This run uses the ASAP7 PDK with modified .lib files. The gates' delay, capacitance and power values were changed, so the results differ from those of the original ASAP7. The other PDK files (.lef, .gds, wire RC) are unchanged.

--- src/rtl/spi_flash_responder.sv ---
// SPI mode-0 responder emulating a 25-series serial flash over a byte-wide memory port.
// Optional FAST READ (0x0B) support is enabled by defining SPI_FLASH_RESPONDER_FASTREAD_EN.
module spi_flash_responder #(
  parameter int unsigned ADDR_W      = 24,
  parameter logic [23:0] JEDEC_ID    = 24'hEF4018,
  parameter int unsigned BUSY_CYCLES = 4800
) (
  input  logic              clk_48mhz,
  input  logic              reset,
  input  logic              spi_csel,
  input  logic              spi_clk,
  input  logic              spi_mosi,
  output logic              spi_miso,
  output logic              spi_miso_oe,
  output logic [ADDR_W-1:0] mem_addr,
  output logic              mem_rd,
  input  logic [7:0]        mem_rdata,
  output logic              mem_wr,
  output logic [7:0]        mem_wdata,
  output logic              busy
);

  localparam int unsigned BUSY_W = $clog2(BUSY_CYCLES + 1);

  localparam logic [7:0] OP_PP   = 8'h02;
  localparam logic [7:0] OP_READ = 8'h03;
  localparam logic [7:0] OP_WRDI = 8'h04;
  localparam logic [7:0] OP_RDSR = 8'h05;
  localparam logic [7:0] OP_WREN = 8'h06;
  localparam logic [7:0] OP_FAST = 8'h0B;
  localparam logic [7:0] OP_RDID = 8'h9F;

  typedef enum logic [3:0] {
    S_IDLE, S_CMD, S_ADDR, S_STAT_OUT, S_ID_OUT,
    S_DATA_OUT, S_DATA_IN, S_DUMMY, S_IGNORE
  } state_t;

  // synchronizers and edge detection
  logic csel_meta_q, csel_s_q;
  logic sclk_meta_q, sclk_s_q, sclk_prev_q;
  logic mosi_meta_q, mosi_s_q;
  logic sclk_rise, sclk_fall;

  state_t              state_q, state_d;
  logic [4:0]          bit_cnt_q, bit_cnt_d;
  logic [22:0]         shift_in_q, shift_in_d;
  logic [7:0]          opcode_q, opcode_d;
  logic [ADDR_W-1:0]   addr_q, addr_d;
  logic [7:0]          tx_q, tx_d;
  logic [7:0]          rbuf_q, rbuf_d;
  logic                rd_wait_q, rd_wait_d;
  logic [1:0]          id_idx_q, id_idx_d;
  logic                pend_q, pend_d;
  logic                pp_any_q, pp_any_d;
  logic                wel_q, wel_d;
  logic                wip_q, wip_d;
  logic [BUSY_W-1:0]   busy_cnt_q, busy_cnt_d;
  logic                miso_q, miso_d;
  logic                oe_q, oe_d;
  logic                mem_rd_q, mem_rd_d;
  logic                mem_wr_q, mem_wr_d;
  logic [ADDR_W-1:0]   mem_addr_q, mem_addr_d;
  logic [7:0]          mem_wdata_q, mem_wdata_d;

  logic [23:0]         in_word;
  logic [ADDR_W-1:0]   rx_addr;
  logic [7:0]          load_byte;

  assign sclk_rise = sclk_s_q & ~sclk_prev_q;
  assign sclk_fall = ~sclk_s_q & sclk_prev_q;
  assign in_word   = {shift_in_q, mosi_s_q};
  assign rx_addr   = ADDR_W'(in_word);

  // byte presented at the start of each output byte
  always_comb begin
    load_byte = 8'hFF;
    case (state_q)
      S_STAT_OUT: load_byte = {6'b0, wel_q, wip_q};
      S_ID_OUT: begin
        case (id_idx_q)
          2'd0:    load_byte = JEDEC_ID[23:16];
          2'd1:    load_byte = JEDEC_ID[15:8];
          2'd2:    load_byte = JEDEC_ID[7:0];
          default: load_byte = 8'h00;
        endcase
      end
      S_DATA_OUT: load_byte = rbuf_q;
      default:    load_byte = 8'hFF;
    endcase
  end

  always_comb begin
    state_d     = state_q;
    bit_cnt_d   = bit_cnt_q;
    shift_in_d  = shift_in_q;
    opcode_d    = opcode_q;
    addr_d      = addr_q;
    tx_d        = tx_q;
    rbuf_d      = rbuf_q;
    rd_wait_d   = mem_rd_q;
    id_idx_d    = id_idx_q;
    pend_d      = pend_q;
    pp_any_d    = pp_any_q;
    wel_d       = wel_q;
    wip_d       = wip_q;
    busy_cnt_d  = busy_cnt_q;
    miso_d      = miso_q;
    oe_d        = oe_q;
    mem_rd_d    = 1'b0;
    mem_wr_d    = 1'b0;
    mem_addr_d  = mem_addr_q;
    mem_wdata_d = mem_wdata_q;

    if (rd_wait_q) rbuf_d = mem_rdata;

    // program busy timer; WEL drops together with WIP
    if (wip_q) begin
      if (busy_cnt_q <= BUSY_W'(1)) begin
        wip_d      = 1'b0;
        wel_d      = 1'b0;
        busy_cnt_d = '0;
      end else begin
        busy_cnt_d = busy_cnt_q - BUSY_W'(1);
      end
    end

    if (csel_s_q) begin
      if (state_q == S_IGNORE && pend_q) wel_d = (opcode_q == OP_WREN);
      if (state_q == S_DATA_IN && pp_any_q) begin
        wip_d      = 1'b1;
        busy_cnt_d = BUSY_W'(BUSY_CYCLES);
      end
      state_d   = S_IDLE;
      bit_cnt_d = '0;
      pend_d    = 1'b0;
      miso_d    = 1'b1;
      oe_d      = 1'b0;
    end else begin
      case (state_q)
        S_IDLE: begin
          state_d   = S_CMD;
          bit_cnt_d = '0;
          miso_d    = 1'b1;
          oe_d      = 1'b0;
        end
        S_CMD: begin
          if (sclk_rise) begin
            shift_in_d = in_word[22:0];
            bit_cnt_d  = bit_cnt_q + 5'd1;
            if (bit_cnt_q == 5'd7) begin
              opcode_d  = in_word[7:0];
              bit_cnt_d = '0;
              id_idx_d  = '0;
              state_d   = S_IGNORE;
              case (in_word[7:0])
                OP_READ: if (!wip_q) state_d = S_ADDR;
`ifdef SPI_FLASH_RESPONDER_FASTREAD_EN
                OP_FAST: if (!wip_q) state_d = S_ADDR;
`endif
                OP_RDSR: begin
                  state_d = S_STAT_OUT;
                  oe_d    = 1'b1;
                end
                OP_RDID: begin
                  if (!wip_q) begin
                    state_d = S_ID_OUT;
                    oe_d    = 1'b1;
                  end
                end
                OP_WREN, OP_WRDI: pend_d = ~wip_q;
                OP_PP: if (wel_q && !wip_q) state_d = S_ADDR;
                default: state_d = S_IGNORE;
              endcase
            end
          end
        end
        S_ADDR: begin
          if (sclk_rise) begin
            shift_in_d = in_word[22:0];
            bit_cnt_d  = bit_cnt_q + 5'd1;
            if (bit_cnt_q == 5'd23) begin
              bit_cnt_d = '0;
              if (opcode_q == OP_PP) begin
                state_d  = S_DATA_IN;
                addr_d   = rx_addr;
                pp_any_d = 1'b0;
              end else begin
                mem_rd_d   = 1'b1;
                mem_addr_d = rx_addr;
                addr_d     = rx_addr + ADDR_W'(1);
                oe_d       = 1'b1;
                state_d    = (opcode_q == OP_FAST) ? S_DUMMY : S_DATA_OUT;
              end
            end
          end
        end
        S_DUMMY: begin
          if (sclk_fall) miso_d = 1'b1;
          if (sclk_rise) begin
            bit_cnt_d = bit_cnt_q + 5'd1;
            if (bit_cnt_q == 5'd7) begin
              bit_cnt_d = '0;
              state_d   = S_DATA_OUT;
            end
          end
        end
        S_STAT_OUT, S_ID_OUT, S_DATA_OUT: begin
          if (sclk_fall) begin
            if (bit_cnt_q[2:0] == 3'd0) begin
              miso_d = load_byte[7];
              tx_d   = {load_byte[6:0], 1'b0};
              if (state_q == S_ID_OUT && id_idx_q != 2'd3) id_idx_d = id_idx_q + 2'd1;
            end else begin
              miso_d = tx_q[7];
              tx_d   = {tx_q[6:0], 1'b0};
            end
            bit_cnt_d = {2'b00, bit_cnt_q[2:0] + 3'd1};
          end
          // prefetch the following byte once the MSB of this one has been taken
          if (sclk_rise && state_q == S_DATA_OUT && bit_cnt_q[2:0] == 3'd1) begin
            mem_rd_d   = 1'b1;
            mem_addr_d = addr_q;
            addr_d     = addr_q + ADDR_W'(1);
          end
        end
        S_DATA_IN: begin
          if (sclk_rise) begin
            shift_in_d = in_word[22:0];
            bit_cnt_d  = bit_cnt_q + 5'd1;
            if (bit_cnt_q == 5'd7) begin
              bit_cnt_d   = '0;
              mem_wr_d    = 1'b1;
              mem_wdata_d = in_word[7:0];
              mem_addr_d  = addr_q;
              addr_d      = {addr_q[ADDR_W-1:8], addr_q[7:0] + 8'd1};
              pp_any_d    = 1'b1;
            end
          end
        end
        default: begin
          if (sclk_rise) pend_d = 1'b0;
          miso_d = 1'b1;
          oe_d   = 1'b0;
        end
      endcase
    end
  end

  always_ff @(posedge clk_48mhz or posedge reset) begin
    if (reset) begin
      csel_meta_q <= 1'b1;
      csel_s_q    <= 1'b1;
      sclk_meta_q <= 1'b0;
      sclk_s_q    <= 1'b0;
      sclk_prev_q <= 1'b0;
      mosi_meta_q <= 1'b0;
      mosi_s_q    <= 1'b0;
      state_q     <= S_IDLE;
      bit_cnt_q   <= '0;
      shift_in_q  <= '0;
      opcode_q    <= '0;
      addr_q      <= '0;
      tx_q        <= '0;
      rbuf_q      <= '0;
      rd_wait_q   <= 1'b0;
      id_idx_q    <= '0;
      pend_q      <= 1'b0;
      pp_any_q    <= 1'b0;
      wel_q       <= 1'b0;
      wip_q       <= 1'b0;
      busy_cnt_q  <= '0;
      miso_q      <= 1'b1;
      oe_q        <= 1'b0;
      mem_rd_q    <= 1'b0;
      mem_wr_q    <= 1'b0;
      mem_addr_q  <= '0;
      mem_wdata_q <= '0;
    end else begin
      csel_meta_q <= spi_csel;
      csel_s_q    <= csel_meta_q;
      sclk_meta_q <= spi_clk;
      sclk_s_q    <= sclk_meta_q;
      sclk_prev_q <= sclk_s_q;
      mosi_meta_q <= spi_mosi;
      mosi_s_q    <= mosi_meta_q;
      state_q     <= state_d;
      bit_cnt_q   <= bit_cnt_d;
      shift_in_q  <= shift_in_d;
      opcode_q    <= opcode_d;
      addr_q      <= addr_d;
      tx_q        <= tx_d;
      rbuf_q      <= rbuf_d;
      rd_wait_q   <= rd_wait_d;
      id_idx_q    <= id_idx_d;
      pend_q      <= pend_d;
      pp_any_q    <= pp_any_d;
      wel_q       <= wel_d;
      wip_q       <= wip_d;
      busy_cnt_q  <= busy_cnt_d;
      miso_q      <= miso_d;
      oe_q        <= oe_d;
      mem_rd_q    <= mem_rd_d;
      mem_wr_q    <= mem_wr_d;
      mem_addr_q  <= mem_addr_d;
      mem_wdata_q <= mem_wdata_d;
    end
  end

  assign spi_miso    = miso_q;
  assign spi_miso_oe = oe_q;
  assign mem_rd      = mem_rd_q;
  assign mem_wr      = mem_wr_q;
  assign mem_addr    = mem_addr_q;
  assign mem_wdata   = mem_wdata_q;
  assign busy        = wip_q;

endmodule
--- config.mk ---
export PLATFORM = asap7
export DESIGN_NAME = spi_flash_responder
export DESIGN_NICKNAME = d
export VERILOG_FILES = /design/src/rtl/spi_flash_responder.sv
export SDC_FILE = /design/constraint.sdc
export NUM_CORES = 1
export LEC_CHECK = 0
export BC_NLDM_LIB_FILES = /design/modified/asap7sc7p5t_AO_RVT_FF_nldm_211120.lib /design/modified/asap7sc7p5t_INVBUF_RVT_FF_nldm_220122.lib /design/modified/asap7sc7p5t_OA_RVT_FF_nldm_211120.lib /design/modified/asap7sc7p5t_SIMPLE_RVT_FF_nldm_211120.lib /design/modified/asap7sc7p5t_SEQ_RVT_FF_nldm_220123.lib
export BUFFER_PORTS_ARGS = -buffer_cell BUFx2_ASAP7_75t_R
export CORE_MARGIN = 1
export CORE_UTILIZATION = 55
export CORNER = BC
export CTS_CLUSTER_SIZE = 20
export DETAILED_ROUTE_END_ITERATION = 6
export PLACE_DENSITY = 0.83
export SETUP_SLACK_MARGIN = 50.0
export SLEW_MARGIN = 40
export SYNTH_ARGS = -nofsm -noshare
export SYNTH_HDL_FRONTEND = slang
export SYNTH_SLANG_ARGS = --single-unit
--- constraint.sdc ---
# times in ps, capacitances in fF
create_clock -name clk_48mhz -period 2640 [get_ports clk_48mhz]
set_clock_uncertainty 5 [all_clocks]
set_input_delay 396 -clock clk_48mhz [delete_from_list [all_inputs] [get_ports clk_48mhz]]
set_output_delay 396 -clock clk_48mhz [all_outputs]
set_load 0.5 [all_outputs]
--- asap7_excerpts/config.mk ---
# From asap7/config.mk (excerpt)
# The design's config.mk overrides what is set with ?=.
export DONT_USE_CELLS          = *x1p*_ASAP7* *xp*_ASAP7*
export DONT_USE_CELLS          += SDF* ICG*
export IO_PLACER_H             ?= M4
export IO_PLACER_V             ?= M5
export PLACE_DENSITY ?= 0.60
export MIN_ROUTING_LAYER       ?= M2
export MIN_CLK_ROUTING_LAYER   ?= M4
export MAX_ROUTING_LAYER       ?= M7
--- asap7_excerpts/tech.lef ---
# From asap7/lef/asap7_tech_1x_201209.lef (excerpt)
LAYER M1
  TYPE ROUTING ;
  DIRECTION VERTICAL ;
  PITCH 0.036 ;
  WIDTH 0.018 ;
END M1
LAYER M2
  TYPE ROUTING ;
  DIRECTION HORIZONTAL ;
  WIDTH 0.018 ;
  PITCH 0.045 0.036 ;
END M2
LAYER M3
  TYPE ROUTING ;
  DIRECTION VERTICAL ;
  PITCH 0.036 ;
  WIDTH 0.018 ;
END M3
LAYER M4
  TYPE ROUTING ;
  DIRECTION HORIZONTAL ;
  PITCH 0.048 ;
  WIDTH 0.024 ;
END M4
LAYER M5
  TYPE ROUTING ;
  DIRECTION VERTICAL ;
  PITCH 0.048 ;
  WIDTH 0.024 ;
END M5
LAYER M6
  TYPE ROUTING ;
  DIRECTION HORIZONTAL ;
  PITCH 0.064 ;
  WIDTH 0.032 ;
END M6
LAYER M7
  TYPE ROUTING ;
  DIRECTION VERTICAL ;
  PITCH 0.064 ;
  WIDTH 0.032 ;
  TYPE ROUTING ;
  DIRECTION VERTICAL ;
END M7
# From asap7/lef/asap7sc7p5t_28_R_1x_220121a.lef (excerpt)
SITE asap7sc7p5t
  CLASS CORE ;
  SIZE 0.054 BY 0.270 ;
END asap7sc7p5t
--- asap7_excerpts/setRC.tcl ---
# From asap7/setRC.tcl (excerpt)
# kohm/um and fF/um, for estimates until the routed wires are extracted.
set_layer_rc -layer M2 -resistance 4.62311E-02 -capacitance 1.84542E-01
set_layer_rc -layer M3 -resistance 3.63251E-02 -capacitance 1.53955E-01
set_layer_rc -layer M4 -resistance 2.03083E-02 -capacitance 1.89434E-01
set_layer_rc -layer M5 -resistance 1.93005E-02 -capacitance 1.71593E-01
set_layer_rc -layer M6 -resistance 1.18619E-02 -capacitance 1.76146E-01
set_layer_rc -layer M7 -resistance 1.25311E-02 -capacitance 1.47030E-01
set_wire_rc -signal -resistance 3.23151E-02 -capacitance 1.73323E-01
set_wire_rc -clock -resistance 5.13971E-02 -capacitance 1.44549E-01
--- asap7_excerpts/modified/cells.lib ---
/* Modified .lib (not the original ASAP7 values) */
/* An excerpt, not the whole library; the values are the modified ones that the flow read. Cells:
   for some kinds of gate, the type with the most total area after synthesis of run 1. It also
   covers part of the worst setup path after layout of run 1. Delay tables are given for some arcs
   of that path, cut to the rows and columns near its slews and loads. Further tables are examples,
   with their first few index points only. Units and nominal conditions, the same in each file, are
   given once. Everything else is left out. */
/* /design/modified/asap7sc7p5t_AO_RVT_FF_nldm_211120.lib (modified) */
library (asap7sc7p5t_AO_RVT_FF_nldm_211120) {
  delay_model : table_lookup;
  capacitive_load_unit (1,ff);
  leakage_power_unit : "1pW";
  time_unit : "1ps";
  voltage_unit : "1V";
  input_threshold_pct_fall : 50;
  input_threshold_pct_rise : 50;
  nom_voltage : 0.77;
  output_threshold_pct_fall : 50;
  output_threshold_pct_rise : 50;
  slew_lower_threshold_pct_fall : 10;
  slew_lower_threshold_pct_rise : 10;
  slew_upper_threshold_pct_fall : 90;
  slew_upper_threshold_pct_rise : 90;
  lu_table_template (delay_template_7x7_x1) {
    variable_1 : input_net_transition;
    variable_2 : total_output_net_capacitance;
  }
  cell (AO21x1_ASAP7_75t_R) {
    area : 0.08748;
    leakage_power () {
      value : 39.3672;
    }
    pin (Y) {
      direction : output;
      function : "(A1 * A2) + (B)";
      timing () {
        related_pin : "A1";
        timing_sense : positive_unate;
        timing_type : combinational;
        cell_rise (delay_template_7x7_x1) {
          index_1 ("5, 10");
          index_2 ("0.72, 1.44, 2.88");
          values ( \
            "16.2433, 19.2398, 24.607", \
            "17.3998, 20.4013, 25.7614" \
          );
        }
      }
    }
    pin (A1) {
      direction : input;
      capacitance : 0.874211;
    }
    pin (A2) {
      direction : input;
      capacitance : 0.894184;
    }
    pin (B) {
      direction : input;
      capacitance : 0.894593;
    }
  }
}
/* /design/modified/asap7sc7p5t_INVBUF_RVT_FF_nldm_220122.lib (modified) */
library (asap7sc7p5t_INVBUF_RVT_FF_nldm_211120) {
  lu_table_template (delay_template_7x7_x1) {
    variable_1 : input_net_transition;
    variable_2 : total_output_net_capacitance;
  }
  cell (BUFx2_ASAP7_75t_R) {
    area : 0.0729;
    leakage_power () {
      value : 85.239;
    }
    pin (Y) {
      direction : output;
      function : "A";
      timing () {
        related_pin : "A";
        timing_sense : positive_unate;
        timing_type : combinational;
        cell_rise (delay_template_7x7_x1) {
          index_1 ("40, 80");
          index_2 ("1.44, 2.88, 5.76");
          values ( \
            "24.1485, 26.8934, 31.6572", \
            "29.7005, 32.5977, 37.4729" \
          );
        }
      }
    }
    pin (A) {
      direction : input;
      capacitance : 0.802088;
    }
  }
  cell (INVx1_ASAP7_75t_R) {
    area : 0.04374;
    leakage_power () {
      value : 18.5912;
    }
    pin (Y) {
      direction : output;
      function : "!A";
      timing () {
        related_pin : "A";
        timing_sense : negative_unate;
        timing_type : combinational;
        cell_rise (delay_template_7x7_x1) {
          index_1 ("40, 80");
          index_2 ("2.88, 5.76");
          values ( \
            "28.0873, 40.0973", \
            "37.8079, 53.9763" \
          );
        }
      }
    }
    pin (A) {
      direction : input;
      capacitance : 0.970877;
    }
  }
}
/* /design/modified/asap7sc7p5t_OA_RVT_FF_nldm_211120.lib (modified) */
library (asap7sc7p5t_OA_RVT_FF_nldm_211120) {
  lu_table_template (delay_template_7x7_x1) {
    variable_1 : input_net_transition;
    variable_2 : total_output_net_capacitance;
  }
  power_lut_template (power_template_7x7_x1) {
    variable_1 : input_transition_time;
    variable_2 : total_output_net_capacitance;
  }
  cell (OA21x2_ASAP7_75t_R) {
    area : 0.10206;
    leakage_power () {
      value : 60.3804;
    }
    pin (Y) {
      direction : output;
      function : "(A1 * B) + (A2 * B)";
      timing () {
        related_pin : "A1";
        timing_sense : positive_unate;
        timing_type : combinational;
        cell_rise (delay_template_7x7_x1) {
          index_1 ("5, 10");
          index_2 ("1.44, 2.88");
          values ( \
            "17.9893, 20.9", \
            "19.6702, 22.5816" \
          );
        }
      }
      internal_power () {
        related_pin : "B";
        when : "(!A1 * A2)";
        rise_power (power_template_7x7_x1) {
          index_1 ("5, 10");
          index_2 ("1.44, 2.88");
          values ( \
            "0.258687, 0.270658", \
            "0.251658, 0.262835" \
          );
        }
      }
    }
    pin (A1) {
      direction : input;
      capacitance : 0.871883;
    }
    pin (A2) {
      direction : input;
      capacitance : 0.914371;
    }
    pin (B) {
      direction : input;
      capacitance : 0.897213;
    }
  }
}
/* /design/modified/asap7sc7p5t_SIMPLE_RVT_FF_nldm_211120.lib (modified) */
library (asap7sc7p5t_SIMPLE_RVT_FF_nldm_250407) {
  lu_table_template (delay_template_7x7) {
    variable_1 : input_net_transition;
    variable_2 : total_output_net_capacitance;
  }
  power_lut_template (power_template_7x7) {
    variable_1 : input_transition_time;
    variable_2 : total_output_net_capacitance;
  }
  cell (AND2x2_ASAP7_75t_R) {
    area : 0.08748;
    cell_leakage_power : 44.7809;
    leakage_power () {
      value : 44.7809;
    }
    pin (Y) {
      direction : output;
      function : "(A * B)";
      timing () {
        related_pin : "A";
        timing_sense : positive_unate;
        timing_type : combinational;
        cell_rise (delay_template_7x7) {
          index_1 ("5, 10, 20");
          index_2 ("1.44, 2.88, 5.76");
          values ( \
            "16.1258, 18.887, 23.6501", \
            "17.2021, 19.9607, 24.7176", \
            "19.1231, 21.8963, 26.6672" \
          );
        }
      }
    }
    pin (A) {
      direction : input;
      capacitance : 0.842635;
    }
    pin (B) {
      direction : input;
      capacitance : 0.859746;
    }
  }
  cell (NAND2x1_ASAP7_75t_R) {
    area : 0.08748;
    cell_leakage_power : 72.2926;
    leakage_power () {
      value : 72.2926;
    }
    pin (Y) {
      direction : output;
      function : "(!A) + (!B)";
      timing () {
        related_pin : "A";
        timing_sense : negative_unate;
        timing_type : combinational;
        cell_rise (delay_template_7x7) {
          index_1 ("5, 10");
          index_2 ("0.72, 1.44, 2.88");
          values ( \
            "6.7468, 8.48876, 11.8749", \
            "8.17276, 9.92513, 13.3343" \
          );
        }
      }
      internal_power () {
        related_pin : "B";
        rise_power (power_template_7x7) {
          index_1 ("5, 10");
          index_2 ("0.72, 1.44");
          values ( \
            "0.33928, 0.370942", \
            "0.309443, 0.336914" \
          );
        }
      }
    }
    pin (A) {
      direction : input;
      capacitance : 1.21925;
    }
    pin (B) {
      direction : input;
      capacitance : 1.22102;
    }
  }
  cell (NOR2x1_ASAP7_75t_R) {
    area : 0.08748;
    cell_leakage_power : 41.2856;
    leakage_power () {
      value : 41.2856;
    }
    pin (Y) {
      direction : output;
      function : "(!A * !B)";
      timing () {
        related_pin : "A";
        timing_sense : negative_unate;
        timing_type : combinational;
        cell_rise (delay_template_7x7) {
          index_1 ("5, 10, 20");
          index_2 ("0.72, 1.44");
          values ( \
            "9.33562, 11.9348", \
            "11.0125, 13.6947", \
            "13.1729, 16.3707" \
          );
        }
      }
    }
    pin (A) {
      direction : input;
      capacitance : 1.11123;
    }
    pin (B) {
      direction : input;
      capacitance : 1.12627;
    }
  }
  cell (OR3x1_ASAP7_75t_R) {
    area : 0.08748;
    cell_leakage_power : 66.2541;
    leakage_power () {
      value : 66.2541;
    }
    pin (Y) {
      direction : output;
      function : "(A) + (B) + (C)";
      timing () {
        related_pin : "A";
        timing_sense : positive_unate;
        timing_type : combinational;
        cell_rise (delay_template_7x7) {
          index_1 ("5, 10");
          index_2 ("0.72, 1.44");
          values ( \
            "10.0854, 12.1868", \
            "11.5061, 13.6102" \
          );
        }
      }
    }
    pin (A) {
      direction : input;
      capacitance : 0.804045;
    }
    pin (B) {
      direction : input;
      capacitance : 0.75422;
    }
    pin (C) {
      direction : input;
      capacitance : 0.79491;
    }
  }
  cell (TIEHIx1_ASAP7_75t_R) {
    area : 0.04374;
    cell_leakage_power : 0.882143;
    leakage_power () {
      value : 0.882143;
    }
    pin (H) {
      direction : output;
      function : "1";
    }
  }
  cell (XNOR2x2_ASAP7_75t_R) {
    area : 0.16038;
    cell_leakage_power : 83.3571;
    leakage_power () {
      value : 83.3571;
    }
    pin (Y) {
      direction : output;
      function : "(A * B) + (!A * !B)";
      timing () {
        related_pin : "A";
        timing_sense : non_unate;
        timing_type : combinational;
        cell_rise (delay_template_7x7) {
          index_1 ("5, 10, 20");
          index_2 ("1.44, 2.88");
          values ( \
            "29.4441, 32.6638", \
            "31.0848, 34.3122", \
            "33.9563, 37.1796" \
          );
        }
      }
    }
    pin (A) {
      direction : input;
      capacitance : 1.158;
    }
    pin (B) {
      direction : input;
      capacitance : 1.08534;
    }
  }
}
/* /design/modified/asap7sc7p5t_SEQ_RVT_FF_nldm_220123.lib (modified) */
library (asap7sc7p5t_SEQ_RVT_FF_nldm_220123) {
  lu_table_template (delay_template_7x7) {
    variable_1 : input_net_transition;
    variable_2 : total_output_net_capacitance;
  }
  power_lut_template (passive_power_template_7x1) {
    variable_1 : input_transition_time;
  }
  cell (DFFASRHQNx1_ASAP7_75t_R) {
    area : 0.37908;
    leakage_power () {
      value : 196.391;
    }
    pin (QN) {
      direction : output;
      function : "IQN";
      timing () {
        related_pin : "CLK";
        timing_sense : non_unate;
        timing_type : rising_edge;
        cell_fall (delay_template_7x7) {
          index_1 ("10, 20");
          index_2 ("5.76, 11.52, 23.04");
          values ( \
            "60.8211, 77.1331, 106.227", \
            "63.7665, 80.0756, 109.164" \
          );
        }
      }
    }
    pin (CLK) {
      direction : input;
      capacitance : 0.75976;
      internal_power () {
        when : "(!D * !RESETN * !SETN * !QN)";
        rise_power (passive_power_template_7x1) {
          index_1 ("5, 10, 20");
          values ( \
            "0.44154, 0.435151, 0.428963" \
          );
        }
      }
    }
    pin (D) {
      direction : input;
      capacitance : 0.941378;
    }
    pin (RESETN) {
      direction : input;
      capacitance : 1.21239;
    }
    pin (SETN) {
      direction : input;
      capacitance : 1.75833;
    }
    ff (IQN,IQNN) {
      clear : "!SETN";
      clocked_on : "CLK";
      next_state : "!D";
      preset : "!RESETN";
    }
  }
}
The following results are with the modified .lib, not the original.
### Word-level counts from Yosys, hierarchy flattened

Cells that the tools add are included.

* output and inout port bits: 37
* input port bits: 13
* latch bits: 0
* bits in read-only memories: 0
* memories: 0
* register bits: 143
* RAM bits: 0

* bitwise logic cells: 7
* $add $sub $neg: 7
* multipliers: 0
* reductions and logical operators: 37
* multiplexer cells: 92
* shifts and indexed selects: 0
* magnitude comparators: 1
* equality and inequality tests: 51
* div/mod/pow operators: 0

Operator list (number)
* 24-bit 2-to-1 mux: 10
* 24-bit case mux with 3 select lines: 2
* 13-bit 2-to-1 mux: 4
* 24-bit by 1-bit adder with 24-bit output (second input constant): 2
* 8-bit case mux with 3 select lines: 2
* 4-bit 2-to-1 mux: 10
* 1-bit 2-to-1 mux: 38
* 8-bit by 3-bit equality test with 1-bit output (second input constant): 4
* 4-bit case mux with 4 select lines: 2
* 5-bit 2-to-1 mux: 6
* 7-bit AND reduction: 4
* 3-bit inequality test (second input constant): 9
* 8-bit by 2-bit equality test with 1-bit output (second input constant): 3
* 8-bit 2-to-1 mux: 3
* 2-bit inequality test (second input constant): 12
* 5-bit case mux with 4 select lines: 1
* 4-bit by 3-bit equality test with 1-bit output (second input constant): 4
* 4-bit AND reduction: 4
* 8-bit AND reduction: 2
* 2-bit 2-to-1 mux: 7
* 13-bit by 1-bit <= comparator with 1-bit output (second input constant): 1
* 13-bit by 1-bit subtractor with 13-bit output (second input constant): 1
* 5-bit nonzero test: 2
* 3-bit AND reduction: 3
* 36 further kinds: 59

### Depth between registers and ports, before layout

Gate-level depths: netlist of run 1.

* word-level depth: 8
* mapped depth: 9
* gate-level depth less buffers: 7

### Worst setup path after synthesis of run 1

OpenSTA, ideal clock, no wires.

* path type: register -> output
* from: reg wip_q, in the netlist busy
* to: out busy
* data required time: 2239.0 ps
* arrival: 93.6 ps
* cell stages (with the launch flop): 2
* path buffers: 0
* slack: 2145.4 ps
* path through: DFFASRHQNx1 INVx1

RTL lines
* start, declared: line 56 `logic wip_q, wip_d;`
* start signal, assigned: line 298 `wip_q <= wip_d;`
* end, declared: line 20 `output logic busy`

No word-level cell between the ends.

### Worst setup path after layout of run 1

* from: reg wip_q, in the netlist busy
* to: out busy

No word-level cell between the ends.

### Use of the excerpt's cells after synthesis of run 1

Instances and area
* DFFASRHQNx1: number 142, area of all instances 53.829 sq um
* OA21x2: number 75, area of all instances 7.654 sq um
* NAND2x1: number 83, area of all instances 7.261 sq um
* AO21x1: number 71, area of all instances 6.211 sq um
* AND2x2: number 57, area of all instances 4.986 sq um
* INVx1: number 95, area of all instances 4.155 sq um
* OR3x1: number 35, area of all instances 3.062 sq um
* BUFx2: number 41, area of all instances 2.989 sq um
* XNOR2x2: number 15, area of all instances 2.406 sq um
* NOR2x1: number 16, area of all instances 1.400 sq um
* TIEHIx1: number 1, area of all instances 0.044 sq um
* types not in the excerpt (29): number 238, area of all instances 27.731 sq um
* total: number 869, area of all instances 121.728 sq um

### Cell delays on the worst setup path of the routed design of run 1

Extracted parasitics: loads include the wires, and delays are computed at the effective capacitance, not at the whole load.

* path type: register -> output
* clock arrival at the launching flip-flop: 84.1 ps

Arc by arc
* DFFASRHQNx1: arc CLK->QN, edges rise->fall, wire delay to the input 0.0 ps, input transition 17.7 ps, fanout 8, output load 9.13 fF, arc delay 72.1 ps
* INVx1: arc A->Y, edges fall->rise, wire delay to the input 0.2 ps, input transition 62.4 ps, fanout 4, output load 3.94 fF, arc delay 38.7 ps
* BUFx2: arc A->Y, edges rise->rise, wire delay to the input 0.4 ps, input transition 50.5 ps, fanout 1, output load 0.76 fF, arc delay 24.3 ps

* arrival: 219.9 ps
* data required time: 2239.0 ps
* slack: 2019.1 ps

The following results are with the modified .lib, not the original.
==> results of run 1 <==
cell usage after synthesis (2+ instances only):
cell,instances,area (µm²)
DFFASRHQNx1_ASAP7_75t_R,142,53.8
INVx1_ASAP7_75t_R,95,4.16
NAND2x1_ASAP7_75t_R,83,7.26
OA21x2_ASAP7_75t_R,75,7.65
AO21x1_ASAP7_75t_R,71,6.21
AND2x2_ASAP7_75t_R,57,4.99
AND3x1_ASAP7_75t_R,42,3.67
BUFx2_ASAP7_75t_R,41,2.99
AOI21x1_ASAP7_75t_R,35,4.08
OR3x1_ASAP7_75t_R,35,3.06
AO32x1_ASAP7_75t_R,21,2.45
NOR2x1_ASAP7_75t_R,16,1.40
OR2x2_ASAP7_75t_R,16,1.40
OAI21x1_ASAP7_75t_R,15,1.75
OR4x1_ASAP7_75t_R,15,1.53
XNOR2x2_ASAP7_75t_R,15,2.41
AND4x1_ASAP7_75t_R,12,1.22
OA211x2_ASAP7_75t_R,10,1.17
AND5x1_ASAP7_75t_R,9,1.05
XOR2x2_ASAP7_75t_R,9,1.44
AO221x1_ASAP7_75t_R,7,1.02
AOI211x1_ASAP7_75t_R,6,1.05
BUFx3_ASAP7_75t_R,5,0.437
OR5x1_ASAP7_75t_R,5,0.583
NOR3x1_ASAP7_75t_R,4,0.642
OAI22x1_ASAP7_75t_R,4,0.583
AO22x1_ASAP7_75t_R,3,0.394
AOI22x1_ASAP7_75t_R,3,0.437
BUFx12f_ASAP7_75t_R,3,0.787
AOI221x1_ASAP7_75t_R,2,0.408
INVx2_ASAP7_75t_R,2,0.117
NAND3x1_ASAP7_75t_R,2,0.321
OA22x2_ASAP7_75t_R,2,0.292
routing by layer:
metal / up-vias / wire [µm] / track usage
M7: - / 0 / 0
M6: 0 / 0 / 0
M5: 0 / 45 / 0.0209
M4: 61 / 270 / 0.0197
M3: 646 / 1200 / 0.209
M2: 4833 / 797 / 0.242
M1: 3204 / - / -
logic make-up (layout without fill, tap and decap cells):
kind of cell           after synthesis  after routing
flip-flops                         142            142
AO/OA/AOI/OAI                      256            256
other                                1            142
XOR/XNOR                            24             24
buffers and inverters              146            189
AND/OR/NAND/NOR                    300            300
cell type report:
type	count	area (µm²)
Clock buffer	23	3.94
Clock inverter	9	0.729
Fill cell	1088	79.8
Inverter	97	4.30
Multi-Input combinational cell	580	59.4
Sequential cell	142	53.8
Tap cell	108	3.15
Tie cell	142	6.21
Timing Repair Buffer	60	5.10
report_power, final:
part           switching (mW)  leakage (nW)  internal [mW]
Sequential             0.0529          16.5          0.151
Clock                  0.0455          3.82         0.0710
Combinational           0.132          31.8          0.170
Total                   0.230          52.1          0.391
how the worst max path moves through the flow:
stage               slack, ps          end  start
floorplan                1501  csel_meta_q  reset
global placement         2012     csel_s_q  reset
detailed placement       2072  mem_addr[0]  reset
CTS                      2017         busy   busy
global route             2013         busy   busy
finish                   2019         busy   busy
state kept, by name, summed over array words and instances (netlist names), 2 cells and up:
name,count
mem_addr,24
mem_wdata,8
state_q,4
bit_cnt_q,5
rbuf_q,8
shift_in_q,23
busy_cnt_q,13
id_idx_q,2
opcode_q,8
tx_q,7
addr_q,24
stage by stage:
step            util  hold slack [ps]
2_1_floorplan      -             32.0
3_3_place_gp   0.604             32.3
3_5_place_dp   0.608             32.7
4_1_cts        0.629             28.3
5_1_grt        0.631             29.3
6_report       0.631             27.4
critical path, stage by stage, from the launching register on:
cell and delay [ps]:
DFFASRHQNx1_ASAP7_75t_R 72, INVx1_ASAP7_75t_R 39, BUFx2_ASAP7_75t_R 24
==> impl_metrics.prom, run 1 <==
# TYPE chip_impl_metric gauge
chip_impl_metric{name="count_of_input_and_output_buffers",unit=""} 49
chip_impl_metric{name="synth-warning-count",unit=""} 1
chip_impl_info{name="cp-start-kind",value="flip-flop"} 1
chip_impl_metric{name="path_clk_slew",unit="ps"} 18
chip_impl_metric{name="dpl.hpwl",unit="µm"} 1590
chip_impl_metric{name="grtUsageTotal",unit=""} 0.101
chip_impl_metric{name="routedWlPerCell",unit="µm"} 2.00
chip_impl_info{name="holdPathEnd",value="sclk_s_q"} 1
chip_impl_metric{name="crit_path_max_fanout",unit=""} 8
chip_impl_metric{name="grt_max_degree",unit=""} 52
chip_impl_metric{name="residual_overflow_from_global_routing",unit=""} 0
chip_impl_metric{name="final.setup.worst_slack",unit="ps"} 2019
chip_impl_metric{name="post_synthesis_to_final_layout_area_growth",unit="%"} 12.3
chip_impl_metric{name="clock_sink_count",unit=""} 142
chip_impl_metric{name="fmax",unit="GHz"} 1.61
chip_impl_metric{name="remaining_drc_errors",unit=""} 0
chip_impl_metric{name="synthSimpleGateAreaFrac",unit=""} 0.228
chip_impl_metric{name="max_cap_violations",unit=""} 0
chip_impl_info{name="synthFlopType",value="DFFASRHQNx1_ASAP7_75t_R"} 1
chip_impl_metric{name="synthesized_area_fraction_occupied_by_ao_oa_aoi_and_oai_cells",unit=""} 0.229
chip_impl_metric{name="cts-htree-levels",unit=""} 4
chip_impl_metric{name="drt-initial-drc-count",unit=""} 264
chip_impl_metric{name="max-clock-path-buffers",unit=""} 2
chip_impl_metric{name="worst_ir_drop_vdd",unit="mV"} 1.28
chip_impl_metric{name="power.density_cell_area",unit="nW/µm²"} 4550
chip_impl_metric{name="clkLatencyLatePin",unit="ps"} 85
chip_impl_info{name="hold_path_class",value="flip-flop to flip-flop"} 1
chip_impl_metric{name="final_max_slew_viol_count",unit=""} 0
chip_impl_metric{name="cts_post_setup_buffers_inserted",unit=""} 0
chip_impl_metric{name="r2r.worst_path.cells",unit=""} 7
chip_impl_metric{name="synthAdderAreaFrac",unit=""} 0
chip_impl_metric{name="final-hold-violation-count",unit=""} 0
chip_impl_metric{name="ioPinCount",unit=""} 50
chip_impl_info{name="min-delay-start",value="sclk_meta_q"} 1
chip_impl_metric{name="layout.nets",unit=""} 1053
chip_impl_metric{name="holdBufCountCts",unit=""} 0
chip_impl_metric{name="synth_seq_area_share",unit=""} 0.442
chip_impl_info{name="main_combinational_cell_family_by_area_after_synthesis",value="compound AO/OA/AOI/OAI gates"} 1
chip_impl_metric{name="min_period_over_period",unit=""} 0.235
chip_impl_metric{name="hold_path_depth",unit=""} 1
chip_impl_info{name="endpoint_of_the_most_critical_register_to_register_path",value="addr_q[20]"} 1
chip_impl_metric{name="synth.ff_latch_count",unit=""} 142
chip_impl_metric{name="post_cts_resize_count",unit=""} 0
chip_impl_metric{name="routed-via-count",unit=""} 8744
chip_impl_metric{name="final_cells",unit=""} 1161
chip_impl_info{name="mostFrequentLayoutCells",value="DFFASRHQNx1_ASAP7_75t_R (142), TIEHIx1_ASAP7_75t_R (142), INVx1_ASAP7_75t_R (94)"} 1
chip_impl_metric{name="vias_per_cell",unit=""} 7.53
chip_impl_info{name="critical_path_class",value="flip-flop to output pin"} 1
chip_impl_info{name="cts_tree",value="built"} 1
chip_impl_metric{name="numCtsBuffers",unit=""} 17
chip_impl_metric{name="placementRows",unit=""} 54
chip_impl_metric{name="grt_first_pass_wirelength",unit="µm"} 3800
chip_impl_metric{name="insertedDiodeCount",unit=""} 0
chip_impl_metric{name="ys_async_sr_fraction",unit=""} 1.00
chip_impl_metric{name="cp.arrival",unit="ps"} 220
chip_impl_metric{name="synth_area",unit="µm²"} 122
chip_impl_metric{name="drt_pre_antenna_iters",unit=""} 4
chip_impl_metric{name="post_synth_xor_area_fraction",unit=""} 0.0316
chip_impl_metric{name="post-place-cells",unit=""} 1127
chip_impl_metric{name="die_area",unit="µm²"} 285
chip_impl_metric{name="finalWorstPathRequiredPeriod",unit="ps"} 621
chip_impl_metric{name="setup-tns-final",unit="ps"} 0
chip_impl_metric{name="worst_r2r_setup_slack",unit="ps"} 2184
chip_impl_metric{name="overall_routed_net_length",unit="µm"} 2320
chip_impl_info{name="rr_startpoint",value="state_q[1]"} 1
chip_impl_metric{name="synthDistinctLibCells",unit=""} 40
chip_impl_info{name="unrepaired_setup_endpoints_after_global_routing",value="no"} 1
chip_impl_metric{name="pre_cts_slack",unit="ps"} 2072
chip_impl_metric{name="cellLeakagePower",unit="nW"} 52.1
chip_impl_metric{name="chipWidth",unit="µm"} 16.9
chip_impl_metric{name="design_power_total",unit="mW"} 0.622
chip_impl_metric{name="core_region_area",unit="µm²"} 217
chip_impl_metric{name="timing_worst_slew_pin_value",unit="ps"} 174
chip_impl_metric{name="netlist_instances",unit=""} 869
chip_impl_metric{name="initial_utilization",unit=""} 0.562
chip_impl_metric{name="setup_viol",unit=""} 0
chip_impl_metric{name="route.antenna.remaining_nets",unit=""} 0
chip_impl_info{name="worst_setup_path_end_kind",value="output pin"} 1
chip_impl_metric{name="post_synth.cell_area_avg",unit="µm²"} 0.140
chip_impl_metric{name="first_global_vias",unit=""} 7969
chip_impl_metric{name="maxSlewHeadroom",unit=""} 0.455
chip_impl_metric{name="drive_above_1_share",unit=""} 0.272
chip_impl_metric{name="die_height",unit="µm"} 16.9
chip_impl_metric{name="endpoint_required_time_on_the_critical_path",unit="ps"} 2239
chip_impl_info{name="status",value="completed"} 1
chip_impl_metric{name="routabilityCongestion",unit=""} 0.573
chip_impl_info{name="cts_root_buf",value="BUFx4_ASAP7_75t_R"} 1
chip_impl_metric{name="final_cell_area",unit="µm²"} 137
chip_impl_metric{name="detailed_place.area",unit="µm²"} 132
Note: power is estimated with default switching activity, not from simulation.
==> inputs of run 2 (changes only) <==
ABC_AREA = 1   (was unset)
clock period = 595 ps   (was 2640 ps; I/O delays follow)
The following results are with the modified .lib, not the original.
==> run 2 against run 1 <==
  * Die area up 16%
  * Combinational power increased by 130%
  * Cell count grew 24%
  * Synthesized cell count rose by 31%
  * Highest routed layer unchanged
  * Worst setup slack lost 1900 ps
  * Largest cell class unchanged
  * Largest power group unchanged
  * Critical path depth increased by 8
  * Hold slack worse by 18 ps
  * Design area is 18% higher
==> impl_metrics.prom, run 2 <==
# TYPE chip_impl_metric gauge
chip_impl_metric{name="synth.ff_latch_count",unit=""} 142
chip_impl_metric{name="final-hold-violation-count",unit=""} 0
chip_impl_metric{name="overall_routed_net_length",unit="µm"} 2680
chip_impl_metric{name="power.density_cell_area",unit="nW/µm²"} 11100
chip_impl_metric{name="post_synth.cell_area_avg",unit="µm²"} 0.127
chip_impl_info{name="rr_startpoint",value="state_q[1]"} 1
chip_impl_metric{name="post_cts_resize_count",unit=""} 0
chip_impl_metric{name="synth_area",unit="µm²"} 144
chip_impl_metric{name="post_synthesis_to_final_layout_area_growth",unit="%"} 11.6
chip_impl_info{name="layout_commonest_cell",value="NAND2x1_ASAP7_75t_R"} 1
chip_impl_metric{name="synth-warning-count",unit=""} 1
chip_impl_info{name="mostFrequentLayoutCells",value="NAND2x1_ASAP7_75t_R (308), INVx1_ASAP7_75t_R (146), DFFASRHQNx1_ASAP7_75t_R (142), TIEHIx1_ASAP7_75t_R (142), NOR2x1_ASAP7_75t_R (109)"} 1
chip_impl_metric{name="clock_sink_count",unit=""} 142
chip_impl_metric{name="finalWorstPathRequiredPeriod",unit="ps"} 479
chip_impl_metric{name="insertedDiodeCount",unit=""} 0
chip_impl_metric{name="layout.nets",unit=""} 1328
chip_impl_metric{name="drive_above_1_share",unit=""} 0.185
chip_impl_metric{name="chipWidth",unit="µm"} 18.2
chip_impl_metric{name="sequentialPowerShare",unit=""} 0.336
chip_impl_metric{name="holdBufCountCts",unit=""} 3
chip_impl_metric{name="r2r.worst_path.cells",unit=""} 10
chip_impl_info{name="critical_path_class",value="flip-flop to flip-flop"} 1
chip_impl_info{name="cts_root_buf",value="BUFx4_ASAP7_75t_R"} 1
chip_impl_metric{name="synth_seq_area_share",unit=""} 0.373
chip_impl_info{name="yosys-top-cells-count",value="NAND2x1_ASAP7_75t_R (308), INVx1_ASAP7_75t_R (147), DFFASRHQNx1_ASAP7_75t_R (142)"} 1
chip_impl_metric{name="power_frac_comb",unit=""} 0.378
chip_impl_metric{name="netlist_instances",unit=""} 1136
chip_impl_metric{name="max-clock-path-buffers",unit=""} 2
chip_impl_info{name="holdPathEnd",value="csel_meta_q"} 1
chip_impl_metric{name="timing_worst_slew_pin_value",unit="ps"} 165
chip_impl_metric{name="endpoint_required_time_on_the_critical_path",unit="ps"} 659
chip_impl_metric{name="die_area",unit="µm²"} 331
chip_impl_metric{name="first_global_vias",unit=""} 9052
chip_impl_info{name="post-synth-top-count-cell",value="NAND2x1_ASAP7_75t_R"} 1
chip_impl_metric{name="core_region_area",unit="µm²"} 257
chip_impl_metric{name="final_max_slew_viol_count",unit=""} 0
chip_impl_info{name="status",value="completed"} 1
chip_impl_metric{name="cp.arrival",unit="ps"} 543
chip_impl_metric{name="max_cap_violations",unit=""} 0
chip_impl_metric{name="grt_max_degree",unit=""} 45
chip_impl_metric{name="setup-tns-final",unit="ps"} 0
chip_impl_metric{name="ioPinCount",unit=""} 50
chip_impl_info{name="synth_top_cell_by_area",value="DFFASRHQNx1_ASAP7_75t_R"} 1
chip_impl_info{name="cp-start-kind",value="flip-flop"} 1
chip_impl_metric{name="residual_overflow_from_global_routing",unit=""} 0
chip_impl_metric{name="drt-initial-drc-count",unit=""} 200
chip_impl_info{name="synthFlopType",value="DFFASRHQNx1_ASAP7_75t_R"} 1
chip_impl_metric{name="grtUsageTotal",unit=""} 0.103
chip_impl_metric{name="net-switching-power",unit="mW"} 0.717
chip_impl_info{name="worst_setup_path_end_kind",value="flip-flop"} 1
chip_impl_metric{name="clock_power_share",unit=""} 0.286
chip_impl_metric{name="maxSlewHeadroom",unit=""} 0.486
chip_impl_info{name="unrepaired_setup_endpoints_after_global_routing",value="no"} 1
chip_impl_metric{name="cts_post_setup_buffers_inserted",unit=""} 0
chip_impl_metric{name="num-fill-cells",unit=""} 1270
chip_impl_metric{name="count_of_input_and_output_buffers",unit=""} 49
chip_impl_metric{name="die_height",unit="µm"} 18.2
chip_impl_info{name="endpoint_of_the_most_critical_register_to_register_path",value="mem_addr[4]"} 1
chip_impl_metric{name="ys_async_sr_fraction",unit=""} 1.00
chip_impl_metric{name="route.antenna.remaining_nets",unit=""} 0
chip_impl_metric{name="min_period_over_period",unit=""} 0.805
chip_impl_metric{name="cellLeakagePower",unit="nW"} 73.7
chip_impl_metric{name="dpl.hpwl",unit="µm"} 2040
chip_impl_metric{name="drt_pre_antenna_iters",unit=""} 4
chip_impl_metric{name="sw_frac_of_total",unit=""} 0.399
chip_impl_metric{name="placementRows",unit=""} 59
chip_impl_info{name="cts_tree",value="built"} 1
chip_impl_metric{name="worst_ir_drop_vdd",unit="mV"} 4.34
chip_impl_info{name="critPathSlowestCell",value="DFFASRHQNx1_ASAP7_75t_R"} 1
chip_impl_metric{name="worst_r2r_setup_slack",unit="ps"} 116
chip_impl_metric{name="cp_num_cells",unit=""} 10
chip_impl_metric{name="vias_per_cell",unit=""} 6.73
chip_impl_metric{name="fmax",unit="GHz"} 2.09
chip_impl_metric{name="cts-htree-levels",unit=""} 4
chip_impl_metric{name="routed-via-count",unit=""} 9724
chip_impl_metric{name="cellInternalPower",unit="mW"} 1.08
chip_impl_metric{name="routedWlPerCell",unit="µm"} 1.86
chip_impl_metric{name="synthDistinctLibCells",unit=""} 38
chip_impl_metric{name="path_clk_slew",unit="ps"} 18
chip_impl_metric{name="setup_viol",unit=""} 0
chip_impl_metric{name="routabilityCongestion",unit=""} 0.596
chip_impl_metric{name="crit_path_max_fanout",unit=""} 37
chip_impl_info{name="path_common_cell",value="NAND2x2_ASAP7_75t_R"} 1
chip_impl_metric{name="numCtsBuffers",unit=""} 17
chip_impl_metric{name="clkLatencyLatePin",unit="ps"} 89
chip_impl_info{name="critPathTopFamily",value="simple AND/OR/NAND/NOR gates"} 1
chip_impl_info{name="hold_path_class",value="input pin to flip-flop"} 1
chip_impl_metric{name="remaining_drc_errors",unit=""} 0
chip_impl_info{name="min-delay-start",value="spi_csel"} 1
chip_impl_metric{name="timing.critical_path.slowest_cell_delay",unit="ps"} 83
chip_impl_metric{name="hold_path_depth",unit=""} 2
chip_impl_info{name="ys_top_cells_by_area",value="DFFASRHQNx1_ASAP7_75t_R (37%), NAND2x1_ASAP7_75t_R (19%), NOR2x1_ASAP7_75t_R (6.6%), NAND3x1_ASAP7_75t_R (6.0%), INVx1_ASAP7_75t_R (4.5%)"} 1
chip_impl_metric{name="initial_utilization",unit=""} 0.561
chip_impl_metric{name="hold_slack",unit="ps"} 9.44
chip_impl_metric{name="yosysTopAreaCellShare",unit=""} 0.373
chip_impl_metric{name="grt_first_pass_wirelength",unit="µm"} 4390
chip_impl_metric{name="timing.critical_path.buf_inv",unit=""} 1
chip_impl_info{name="worstPathCellList",value="NOR2x1 > NAND2x1 > NAND2x2 > INVx4 > NAND2x2 > NAND2x2 > NOR2x2 > NAND2x2 > OR2x2 > NAND2x2"} 1
## run 2: cell types whose count changed in the layout (fill, tap and decap cells not counted), moves of 17 or more
cell                 change
AO21x1_ASAP7_75t_R      -20
AND3x1_ASAP7_75t_R      -17
AND2x2_ASAP7_75t_R      -34
OAI21x1_ASAP7_75t_R     +24
OR3x1_ASAP7_75t_R       -28
AO32x1_ASAP7_75t_R      -20
NOR2x1_ASAP7_75t_R      +93
AOI21x1_ASAP7_75t_R     -19
NAND2x1_ASAP7_75t_R    +226
OA21x2_ASAP7_75t_R      -25
INVx1_ASAP7_75t_R       +52
NAND3x1_ASAP7_75t_R     +52
## run 2: worst register-to-register path, stage delays in order (launching register included)
cell and delay [ps]:
DFFASRHQNx1_ASAP7_75t_R 83, NOR2x1_ASAP7_75t_R 36, NAND2x1_ASAP7_75t_R 21, NAND2x2_ASAP7_75t_R 54
INVx4_ASAP7_75t_R 43, NAND2x2_ASAP7_75t_R 15, NAND2x2_ASAP7_75t_R 8, NOR2x2_ASAP7_75t_R 53
NAND2x2_ASAP7_75t_R 72, OR2x2_ASAP7_75t_R 64, NAND2x2_ASAP7_75t_R 7
## run 2: final cells by class
type                            instances  area [µm²]  area share
Clock inverter                         12        1.49     0.00923
Timing Repair Buffer                   60        5.54      0.0344
Inverter                              153        6.95      0.0432
Sequential cell                       142        53.8       0.334
Clock buffer                           18        3.48      0.0216
Multi-Input combinational cell        799        80.2       0.498
Tap cell                              118        3.44      0.0214
Tie cell                              142        6.21      0.0386
## run 2: worst max-delay path by stage
stage	start	end
after floorplan	reset	csel_meta_q
after global placement	state_q[3]	mem_addr[4]
after detailed placement	state_q[3]	mem_addr[4]
after CTS	state_q[1]	mem_addr[4]
after global routing	state_q[1]	mem_addr[5]
final	state_q[1]	mem_addr[4]
## run 2: metrics by stage
step / instance area, µm² / cells / total power [mW] / util / setup slack [ps]
after floorplan: 151 / 1277 / 1.21 / - / 127
after global placement: 155 / 1407 / 1.28 / 0.601 / 149
after detailed placement: 156 / 1411 / 1.29 / 0.606 / 142
after CTS: 161 / 1444 / 1.80 / 0.626 / 136
after global routing: 161 / 1444 / 1.84 / 0.626 / 110
final: 161 / 1444 / 1.80 / 0.626 / 116
## run 2: power by group through the flow
stage	clock (mW)	sequential, mW	combinational (mW)
floorplan	0	0.564	0.648
global placement	0	0.612	0.668
detailed placement	0	0.612	0.677
CTS	0.516	0.603	0.680
global route	0.528	0.608	0.707
finish	0.514	0.604	0.679
## run 2: per-layer routing
metal / vias to the layer above / routed length (µm) / global-route usage
M1: 3776 / - / -
M2: 5353 / 982 / 0.242
M3: 541 / 1420 / 0.220
M4: 54 / 232 / 0.0176
M5: 0 / 46 / 0.0206
M6: 0 / 0 / 0
M7: - / 0 / 0
## run 2: kinds of logic after synthesis
group / count (synthesis) / synth area share
AND/OR/NAND/NOR: 615 / 0.415
buffers and inverters: 194 / 0.0716
AO/OA/AOI/OAI: 170 / 0.124
flip-flops: 142 / 0.373
XOR/XNOR: 14 / 0.0156
other: 1 / 0.000303
